### config.mk
export PLATFORM = ihp-sg13g2
export DESIGN_NAME = mult32x32_ctrl
export DESIGN_NICKNAME = d
export VERILOG_FILES = /design/src/rtl/mult32x32_ctrl.sv
export SDC_FILE = /design/constraint.sdc
export NUM_CORES = 1
export LEC_CHECK = 0
export BUFFER_PORTS_ARGS = -buffer_cell sg13g2_buf_2
export CORE_AREA = 20 20 83 86
export DETAILED_ROUTE_END_ITERATION = 8
export DIE_AREA = 0 0 103 106
export PLACE_DENSITY = 0.56
export SLEW_MARGIN = 20
export SYNTH_ARGS = -nofsm -noshare
export SYNTH_HDL_FRONTEND = slang
export SYNTH_SLANG_ARGS = --single-unit
### constraint.sdc
create_clock -name clk -period 0.8 [get_ports clk]
set_clock_uncertainty 0.05 [all_clocks]
set_input_delay 0.24 -clock clk [delete_from_list [all_inputs] [get_ports clk]]
set_output_delay 0.24 -clock clk [all_outputs]
set_load 0.02 [all_outputs]
### src/rtl/mult32x32_ctrl.sv
// ============================================================================
// Module      : mult32x32_ctrl
// Description : Sequencer for the 32x32 multiplier datapath; walks the eight
//               8x16 partial products. Optional zero-skip: MULT_ZERO_SKIP_EN.
// Revision    : 1.0
// ============================================================================
`default_nettype none

module mult32x32_ctrl (
   input  logic        clk,
   input  logic        reset,
   input  logic        start,
   input  logic [31:0] a,
   input  logic [31:0] b,
   output logic        busy,
   output logic        done,
   output logic [1:0]  a_sel,
   output logic        b_sel,
   output logic [2:0]  shift_sel,
   output logic        upd_prod,
   output logic        clr_prod
);

   typedef enum logic [0:0] {
      S_IDLE = 1'b0,
      S_PP   = 1'b1
   } state_t;

   localparam logic [2:0] c_LAST_STEP = 3'd7;

   state_t     r_state, w_state_nxt;
   logic [2:0] r_k, w_k_nxt;
   logic       r_done, w_done_nxt;

`ifdef MULT_ZERO_SKIP_EN
   logic [7:0] r_mask, w_mask_nxt;
   logic [7:0] w_mask_start, w_pick_src, w_mask_rem;
   logic [2:0] w_first;
   logic       w_any;

   // Step k is useful only when both its A byte and its B half-word are non-zero.
   always_comb begin
      w_mask_start = 8'd0;
      for (int k = 0; k < 8; k++) begin
         w_mask_start[k] = (a[8*(k%4) +: 8] != 8'd0) && (b[16*(k/4) +: 16] != 16'd0);
      end
   end

   assign w_pick_src = (r_state == S_IDLE) ? w_mask_start : r_mask;
   assign w_any      = |w_pick_src;

   always_comb begin
      w_first = 3'd0;
      for (int k = 7; k >= 0; k--) begin
         if (w_pick_src[k]) w_first = k[2:0];
      end
   end

   assign w_mask_rem = w_pick_src & ~(8'd1 << w_first);
`else
   logic w_unused_ops;
   assign w_unused_ops = ^{a, b};
`endif

   always_ff @(posedge clk or posedge reset) begin
      if (reset) begin
         r_state <= S_IDLE;
         r_k     <= 3'd0;
         r_done  <= 1'b0;
`ifdef MULT_ZERO_SKIP_EN
         r_mask  <= 8'd0;
`endif
      end else begin
         r_state <= w_state_nxt;
         r_k     <= w_k_nxt;
         r_done  <= w_done_nxt;
`ifdef MULT_ZERO_SKIP_EN
         r_mask  <= w_mask_nxt;
`endif
      end
   end

   always_comb begin
      w_state_nxt = r_state;
      w_k_nxt     = r_k;
      w_done_nxt  = 1'b0;
`ifdef MULT_ZERO_SKIP_EN
      w_mask_nxt  = r_mask;
`endif
      busy      = 1'b0;
      done      = r_done;
      a_sel     = 2'd0;
      b_sel     = 1'b0;
      shift_sel = 3'd0;
      upd_prod  = 1'b0;
      clr_prod  = 1'b0;

      case (r_state)
         S_IDLE: begin
            // Gated with reset so every output is low while reset is held.
            clr_prod = start & ~reset;
            if (start) begin
`ifdef MULT_ZERO_SKIP_EN
               w_mask_nxt = w_mask_rem;
               if (w_any) begin
                  w_state_nxt = S_PP;
                  w_k_nxt     = w_first;
               end else begin
                  w_done_nxt  = 1'b1;
               end
`else
               w_state_nxt = S_PP;
               w_k_nxt     = 3'd0;
`endif
            end
         end
         S_PP: begin
            busy      = 1'b1;
            upd_prod  = 1'b1;
            a_sel     = r_k[1:0];
            b_sel     = r_k[2];
            shift_sel = {1'b0, r_k[1:0]} + {1'b0, r_k[2], 1'b0};
`ifdef MULT_ZERO_SKIP_EN
            w_mask_nxt = w_mask_rem;
            if (w_any) begin
               w_k_nxt = w_first;
            end else begin
               w_state_nxt = S_IDLE;
               w_k_nxt     = 3'd0;
               w_done_nxt  = 1'b1;
            end
`else
            if (r_k == c_LAST_STEP) begin
               w_state_nxt = S_IDLE;
               w_k_nxt     = 3'd0;
               w_done_nxt  = 1'b1;
            end else begin
               w_k_nxt = r_k + 3'd1;
            end
`endif
         end
         default: w_state_nxt = S_IDLE;
      endcase
   end

endmodule

`default_nettype wire

# Yosys cells after proc, flatten, opt, wreduce, memory -nomap -nowiden
# Index checks and enable logic that the tools add are counted.
# W data, S select, Z words.
dict set report word_totals {
  reg_bits 5
  output_inout_bits 10
  word_cells 23
}
dict set report op_classes {
  addsub 2
  n_eq_ne 2
  muxes 13
  bitwise 3
}
# op count
set ops {}
lappend ops {{$mux W3} 3}
lappend ops {{$mux W1} 7}
lappend ops {{$pmux W3 S2} 1}
lappend ops {{$add A2 B2 Y3} 1}
lappend ops {{$add A3 B1 Y3 const B} 1}
lappend ops {{$eq A3 B3 Y1 const B} 1}
lappend ops {{$mux W2} 1}
lappend ops {{$ne A2 B2 Y1 const B} 1}
lappend ops {{$not A1 Y1} 2}
lappend ops {{$pmux W1 S2} 1}
lappend ops {{$and A1 B1 Y1} 1}

# Logic depth before layout (Yosys ltp)
# Gate-level depths: netlist of the first run.
dict set report logic_depth {
  word_depth 3
  ltp_mapped 3
  ltp_nobuf 3
}

# Least setup slack after synthesis of the first run
# No wires, ideal clock.
dict set report synth_path {
  kind {reg-to-output}
  startpoint {register r_state}
  endpoint {output port shift_sel[2]}
  t_arrival_ns 0.637
  t_required_ns 0.510
  setup_slack_ns -0.127
  path_stages_with_launch 3
  path_cell_list {dfrbpq_1 -> and2_1 -> and2_1}
}
dict set report synth_via {
  elab_chain_len 1
}
# element line_no
set synth_rtl {}
lappend synth_rtl {{start: declaration} 31} ;# state_t r_state, w_state_nxt;
lappend synth_rtl {{start signal: assignment} 74} ;# r_state <= w_state_nxt;
lappend synth_rtl {{$mux W3} 98} ;# case (r_state)
lappend synth_rtl {{end: declaration} 19} ;# output logic [2:0] shift_sel,
# No other way between the ends.

# Final worst setup path of the first run
dict set report layout_path {
  startpoint {register r_state}
  endpoint {output port a_sel[0]}
}
dict set report layout_via {
  elab_chain_len 1
}
# element line_no
set layout_rtl {}
lappend layout_rtl {{$mux W2} 98}
lappend layout_rtl {{end: declaration} 17} ;# output logic [1:0] a_sel,
# No other way between the ends.

==> results.toml, run 1 <==
[critical_path]
end_kind = "output port"
reg2reg_slack_ps = -30
max_stage_delay_ps = 220
reg2reg_from = "r_state$_DFF_PP0_"
criticalPathCategory = "flip-flop to output port"
startpoint_type = "flip-flop"
crit_chain = "buf_8 -> and2_2 -> buf_8"
critPathMostFrequentCell = "buf_8"
critPathTopFamily = "flip-flops"
critPathRequiredTime_ps = 510
critPathSlowestCell = "dfrbpq_2"
cp_num_buf_inv = 2
path_max_fanout = 6
cp_data_arrival_time_ps = 660
worstSetupStartpoint = "r_state$_DFF_PP0_"

[route]
drc_errors = 0
finalWirelength_um = 1030
wl_metal2_um = 404
wl_metal4_um = 0
firstDrtPassIters = 3
wl_metal3_um = 624
viasPerCell = 4.57
antenna_left = 0
routedWlPerCell_um = 19.0
routed-via-count = 247
drtIter0Drc = 5

[synth]
ys_warn_count = 1
synth.avg_cell_area_um2 = 16.1
synth_top_area_share_pct = 54.4
synth_common_cells = "and2_1 (5), dfrbpq_1 (5), nor2_1 (4), inv_1 (3)"
synth-seq-area-share_pct = 54.4
synthDistinctLibCells = 12
synth_area_um2 = 450
yosysTopAreaCell = "dfrbpq_1"
synth_ff_type = "dfrbpq_1"
synth_area_leaders = "dfrbpq_1 (54%), and2_1 (10%), nor2_1 (6.5%), mux2_2 (4.4%), a21oi_1 (4.0%)"
synth_nets = 95
synthCells = 28
ys_ff_latch = 5

[cts]
cts-root-buf = "buf_2"
cts_sinks = 5
cts_buffers = 3
clk_path_buf_depth = 2
htree_num_levels = 1
clkTransAtPathRegs_ps = 40
cts_tree = "done"
clock_latency_ps = 140

[timing]
drv_fanout = 0
hold_viol = 0
rsz0062_at_grt = "true"
tightest_slew_ps = 140
setup-violations-final = 11
max_slew_margin_pct = 94.4
timing.final.ws_setup_ps = -149
fin_crit_sh_pct = 119
drv_slew = 0
max_freq_mhz = 1050
fin_crit_ps = 949
setup_tns_ps = -1110

[placed_design]
gp_congestion = 0.507
port_buffers = 12
dpl_cell_area_um2 = 633
dpl_worst_slack_ps = -22.0
hpwl_um = 790

[global_route]
antenna_found_initial = 0
grt_first_pass_wirelength_um = 1580
grt_pass1_vias = 293
grt_usage_pct = 1.51
grt_start_max_net_pins = 7
grt_overflow = 0

[min_path]
min_from = "r_k[0]$_DFFE_PP0P_"
worstHoldPathType = "flip-flop to flip-flop"

[layout]
drive_gt1_share_pct = 46.3
diodes = 0
final_area_um2 = 767
fin_nets = 122
post-route-util_pct = 20.3
nFillCells = 272
area_growth_pct = 70.6

[pwr]
p_leak_nw = 193
p_total_mw = 1.79
powerDensity_mw_per_mm2 = 2330
ir_worst_vdd_mv = 5.76

[outcome]
violations = "negative setup slack"
run_status = "finished, violations left"

[floorplan]
die_h_um = 106
pin_count = 77
taps = 0
core_mm2 = 0.00377
placementRows = 16
die_area_mm2 = 0.0109
die_w_um = 103
initial_utilization_pct = 11.9

[job]
max_cap_violations = 0
## layout make-up
class / count / area [um^2] / area share, %
clock inverter: 1 / 5.44 / 0.709
timing repair buffer: 24 / 287 / 37.4
clock buffer: 3 / 27.2 / 3.55
inverter: 3 / 16.3 / 2.13
sequential: 5 / 249 / 32.4
multi-input combinational: 18 / 183 / 23.9
## through the flow
stage / hold WS, ps / instances
finish: 317 / 54
detailed placement: 308 / 49
floorplan: 246 / 28
global placement: 300 / 49
CTS: 317 / 54
global route: 339 / 54
## registers in the layout, indices dropped and copies added, names as in the netlist
register / cells
r_state: 1
done: 1
r_k: 3
## per-layer routing
| layer | global-route usage [%] | vias up | part of all wire, % |
|---|---|---|---|
| Metal1 | - | 141 | - |
| Metal2 | 2.94 | 106 | 39 |
| Metal3 | 3.06 | 0 | 61 |
| Metal4 | 0 | 0 | 0 |
| Metal5 | 0 | - | 0 |
## power breakdown
part	switching (mW)	internal, mW	total [mW]
registers	0.0681	0.510	0.578
clock network	0.0615	0.0772	0.139
logic	0.444	0.631	1.07
## cell usage in the layout, fill, tap and decap left out
cell      netlist  final
dfrbpq_2        0      2
and2_1          5      2
dfrbpq_1        5      3
nor2_2          1      2
buf_2           0     11
mux2_2          1      1
o21ai_1         1      1
inv_1           3      4
nand3_1         2      2
buf_1           2     10
xor2_1          1      1
and2_2          0      3
nor2_1          4      3
nand2b_1        1      1
a21oi_1         2      2
buf_8           0      6
## kinds of logic after synthesis
group                     synth area share (%)
AOI/OAI and AO/OA                         6.05
xor gates and xnor gates                  3.23
buffers and inverters                     6.85
DFF                                       54.4
muxes                                     4.44
and+or+nand+nor                           25.0
## repair_timing
action	in CTS	in global routing
setup endpoints to repair	9	13
gates resized for setup	7	2
pin swaps	3	4
setup buffers	2	1
hold buffers	0	0
## worst reg2reg max path: stages, from the launching register on
cell and delay [ps]:
dfrbpq_2 220, buf_8 90, buf_1 80, nand3_1 150
o21ai_1 120
## worst paths after layout
kind / to / cells after the start
max: a_sel[0] / 3
min: done$_DFF_PP0_ / 2
max reg2reg: r_k[2]$_DFFE_PP0P_ / 4
min reg2reg: done$_DFF_PP0_ / 2
max in group asynchronous: r_k[0]$_DFFE_PP0P_ / 2
min in group asynchronous: r_k[2]$_DFFE_PP0P_ / 2
(Power assumes the default switching activity.)
==> inputs of run 2 (changes only) <==
BUFFER_PORTS_ARGS = -buffer_cell sg13g2_buf_1   (was -buffer_cell sg13g2_buf_2)
CAP_MARGIN = 20   (was unset)
==> results.toml, run 2 (same netlist as run 1, synthesis figures left out) <==
[outcome]
run_status = "finished, violations left"
violations = "negative setup slack"

[layout]
nFillCells = 275
final_common_cell = "buf_1"
regMostFlops = "r_k"
area_growth_pct = 67.3
drive_gt1_share_pct = 40.0
post-route-util_pct = 20.0
final_cell_mix = "buf_1 (14), buf_2 (9), buf_8 (5)"
diodes = 0
largest_register_ffs = 3
fin_nets = 123

[floorplan]
pin_count = 77
die_area_mm2 = 0.0109
die_w_um = 103
taps = 0
core_mm2 = 0.00377
placementRows = 16
initial_utilization_pct = 11.9
die_h_um = 106

[cts]
cts-hold-fix-buffers = 0
htree_num_levels = 1
cts_tree = "done"
clkTransAtPathRegs_ps = 40
clock_latency_ps = 140
cts-root-buf = "buf_2"
clk_path_buf_depth = 2
cts_sinks = 5
cts_buffers = 3

[critical_path]
path_max_fanout = 6
reg2reg_slack_ps = 30
criticalPathCategory = "flip-flop to output port"
cp_data_arrival_time_ps = 660
end_kind = "output port"
critPathRequiredTime_ps = 510
startpoint_type = "flip-flop"

[global_route]
metal4_usage_pct = 0
grt_start_max_net_pins = 7
use_metal3_pct = 3.52
metal2_usage_pct = 2.48
grt_overflow = 0
grt_pass1_vias = 308
top_usage_layer = "Metal3"
grt_usage_pct = 1.55
grt_first_pass_wirelength_um = 1680
antenna_found_initial = 0

[route]
routed-via-count = 251
drc_errors = 0
finalWirelength_um = 1060
drtIter0Drc = 4
firstDrtPassIters = 2
antenna_left = 0
viasPerCell = 4.56
routedWlPerCell_um = 19.3

[timing]
setup-violations-final = 9
max_slew_margin_pct = 94.5
timing.final.ws_setup_ps = -146
max_freq_mhz = 1060
fin_crit_sh_pct = 118
tightest_slew_ps = 138
hold_viol = 0
drv_fanout = 0
drv_slew = 0
fin_crit_ps = 946
rsz0062_at_grt = "true"

[pwr]
powerDensity_mw_per_mm2 = 2340
ir_worst_vdd_mv = 5.59
p_leak_nw = 193

[min_path]
worstHoldPathType = "flip-flop to flip-flop"

[placed_design]
port_buffers = 12
hpwl_um = 823
gp_congestion = 0.507
dpl_worst_slack_ps = -55.0

[job]
max_cap_violations = 0
run 2: cell types whose count changed in the layout (fill, tap and decap cells not counted):
cell,previous run,this run
buf_1,10,14
buf_2,11,9
buf_8,6,5
dfrbpq_1,3,2
dfrbpq_2,2,3
nor2_1,3,4
nor2_2,2,1
run 2: path summary, 6_finish.rpt:
kind                               startpoint                  to  cells past startpoint
max                         r_state$_DFF_PP0_            a_sel[0]                      3
min                        r_k[0]$_DFFE_PP0P_      done$_DFF_PP0_                      2
max reg2reg                 r_state$_DFF_PP0_  r_k[1]$_DFFE_PP0P_                      5
min reg2reg                r_k[0]$_DFFE_PP0P_      done$_DFF_PP0_                      2
max in group asynchronous               reset  r_k[1]$_DFFE_PP0P_                      3
min in group asynchronous               reset   r_state$_DFF_PP0_                      3
run 2: critical path, stage by stage (launching register included):
cell      delay [ps]
dfrbpq_2         210
buf_2             90
and2_2           130
buf_8             90
run 2: cell type report:
cell class,count,area [um^2],area share [%]
clock buffer,3,27.2,3.61
timing repair buffer,25,274,36.4
multi-input combinational,18,180,23.9
inverter,3,16.3,2.17
clock inverter,1,5.44,0.723
sequential,5,250,33.3
run 2: power by group:
group          total (mW)  switching (mW)  internal, mW
Combinational        1.04           0.446         0.594
Sequential          0.580          0.0646         0.515
Clock               0.142          0.0647        0.0773
run 2: what timing repair did:
item / CTS / global route
setup buffers: 1 / 1
pin swaps: 2 / 3
setup endpoints to repair: 9 / 12
gates resized for setup: 14 / 4
run 2: metal layers:
metal	routed length, um	up-vias
Metal4	0	0
Metal1	-	143
Metal2	406	108
Metal5	0	-
Metal3	654	0
run 2: stage by stage:
stage	hold WS, ps	cells	power, mW	TNS, ps	area, um^2
after floorplan	246	28	1.04	-17.5	459
after global routing	341	55	1.88	-1530	753
after global placement	300	50	1.30	-104	617
after CTS	315	55	1.63	-1040	708
after detailed placement	303	50	1.32	-136	617
final	314	55	1.76	-970	753
==> inputs of run 3 (changes only) <==
CELL_PAD_IN_SITES_DETAIL_PLACEMENT = 0   (was unset)
CELL_PAD_IN_SITES_GLOBAL_PLACEMENT = 2   (was unset)
CORE_AREA = unset   (was 20 20 83 86)
CORE_ASPECT_RATIO = 1.1   (was unset)
CORE_MARGIN = 20   (was unset)
CORE_UTILIZATION = 10   (was unset)
DIE_AREA = unset   (was 0 0 103 106)
PLACE_DENSITY = 0.95   (was 0.56)
==> results.toml, run 3 (same netlist as run 1, synthesis figures left out) <==
[layout]
largest_register_ffs = 3
fin_nets = 123
final_cells = 55
final_area_um2 = 764
nFillCells = 308
diodes = 0
final_cell_mix = "buf_1 (13), buf_2 (10), buf_8 (5)"
regMostFlops = "r_k"
drive_gt1_share_pct = 45.5
area_growth_pct = 69.8
final_common_cell = "buf_1"

[route]
drtIter0Drc = 11
wl_metal2_um = 550
antenna_left = 0
drc_errors = 0
wl_metal4_um = 0
viasPerCell = 4.31
routed-via-count = 237
finalWirelength_um = 1030
firstDrtPassIters = 2
wl_metal3_um = 479
routedWlPerCell_um = 18.7

[cts]
cts_buffers = 3
clk_path_buf_depth = 2
clock_latency_ps = 140
clkTransAtPathRegs_ps = 30
cts-root-buf = "buf_2"
htree_num_levels = 1
cts_sinks = 5
cts_tree = "done"
cts-hold-fix-buffers = 0

[floorplan]
pin_count = 77
taps = 0
die_area_mm2 = 0.0115
core_mm2 = 0.00407
initial_utilization_pct = 11.1
die_w_um = 104
placementRows = 17
die_h_um = 110

[timing]
hold_viol = 0
drv_slew = 0
rsz0062_at_grt = "true"
timing.final.ws_setup_ps = -133
tightest_slew_ps = 146
setup_tns_ps = -724
setup-violations-final = 9
fin_crit_ps = 933
max_freq_mhz = 1070
fin_crit_sh_pct = 117
drv_fanout = 0
max_slew_margin_pct = 94.2

[critical_path]
max_stage_delay_ps = 190
critPathRequiredTime_ps = 510
critPathSlowestCell = "dfrbpq_2"
crit_chain = "xor2_1 -> and2_1 -> buf_8"
r2r_cells = 4
cp_data_arrival_time_ps = 640
startpoint_type = "flip-flop"
reg2reg_slack_ps = 70
path_max_fanout = 3
criticalPathCategory = "flip-flop to output port"
end_kind = "output port"
r2r-end = "r_k[2]$_DFFE_PP0P_"
reg2reg_from = "r_state$_DFF_PP0_"

[min_path]
min_from = "r_k[1]$_DFFE_PP0P_"
hold_end = "r_k[1]$_DFFE_PP0P_"
worstHoldPathType = "flip-flop to flip-flop"
whs_path_depth = 2

[outcome]
run_status = "finished, violations left"
violations = "negative setup slack"

[global_route]
grt_first_pass_wirelength_um = 1650
grt_start_max_net_pins = 6
antenna_found_initial = 0
grt_overflow = 0
grt_usage_pct = 1.42
grt_pass1_vias = 261

[pwr]
ir_worst_vdd_mv = 5.12
switchingPower_mw = 0.573
seq_power_share_pct = 31.2
p_leak_nw = 209
switching_share_pct = 31.6
p_int_mw = 1.24
pwr-share-comb_pct = 61.4
power.share.clock_pct = 7.4
powerDensity_mw_per_mm2 = 2370

[placed_design]
dpl_cell_area_um2 = 602
port_buffers = 12
gp_congestion = 0.501
dpl_worst_slack_ps = -60.0
hpwl_um = 855
dp.cells = 48

[job]
max_cap_violations = 0
[run 3: changes by cell type in the layout (fill, tap and decap cells not counted)]
cell / previous run / this run
buf_1: 14 / 13
nand2b_1: 1 / 0
buf_2: 9 / 10
nor2_1: 4 / 3
nor2_2: 1 / 2
nand2b_2: 0 / 1
[run 3: routing by layer]
layer / up-vias / track usage (%) / share of wire (%)
Metal5: - / 0 / 0
Metal4: 0 / 0 / 0
Metal3: 0 / 2.35 / 47
Metal2: 93 / 3.46 / 53
Metal1: 144 / - / -
[run 3: layout make-up]
class	count	area (um^2)	area share [%]
timing repair buffer	25	276	36.1
clock buffer	3	27.2	3.56
clock inverter	1	5.44	0.713
inverter	3	16.3	2.14
multi-input combinational	18	189	24.7
sequential	5	250	32.8
[run 3: through the flow]
stage / hold WS (ps) / total power [mW] / util [%]
floorplan: 246 / 1.04 / -
global placement: 328 / 1.28 / 14.8
detailed placement: 327 / 1.30 / 14.8
CTS: 338 / 1.72 / 17.6
global route: 349 / 1.94 / 18.8
finish: 323 / 1.81 / 18.8
[run 3: power groups by stage]
stage                     registers, mW  clock network [mW]  logic [mW]
final                             0.565               0.135        1.11
after detailed placement          0.563                   0       0.736
after floorplan                   0.607                   0       0.429
after global routing              0.581               0.151        1.21
after global placement            0.557                   0       0.727
after CTS                         0.564               0.139        1.02
[run 3: repair_timing]
item,in CTS,in global routing
gates resized for setup,12,9
endpoints found under the setup margin,9,13
setup buffers,1,2
pin swaps,3,5
[run 3: worst max-delay path by stage]
stage | to | slack, ps | from
floorplan | shift_sel[2] | -20 | r_state$_DFF_PP0_
global placement | clr_prod | -60 | start
detailed placement | clr_prod | -60 | start
CTS | shift_sel[1] | -130 | r_state$_DFF_PP0_
global route | shift_sel[1] | -190 | r_k[2]$_DFFE_PP0P_
finish | shift_sel[1] | -130 | r_k[2]$_DFFE_PP0P_
[run 3: worst max-delay path, delay by kind of cell, from the launching register on]
family | cells | cell delay (ps)
xor+xnor | 1 | 110
flops | 1 | 190
simple gates | 1 | 120
buf+inv | 1 | 80
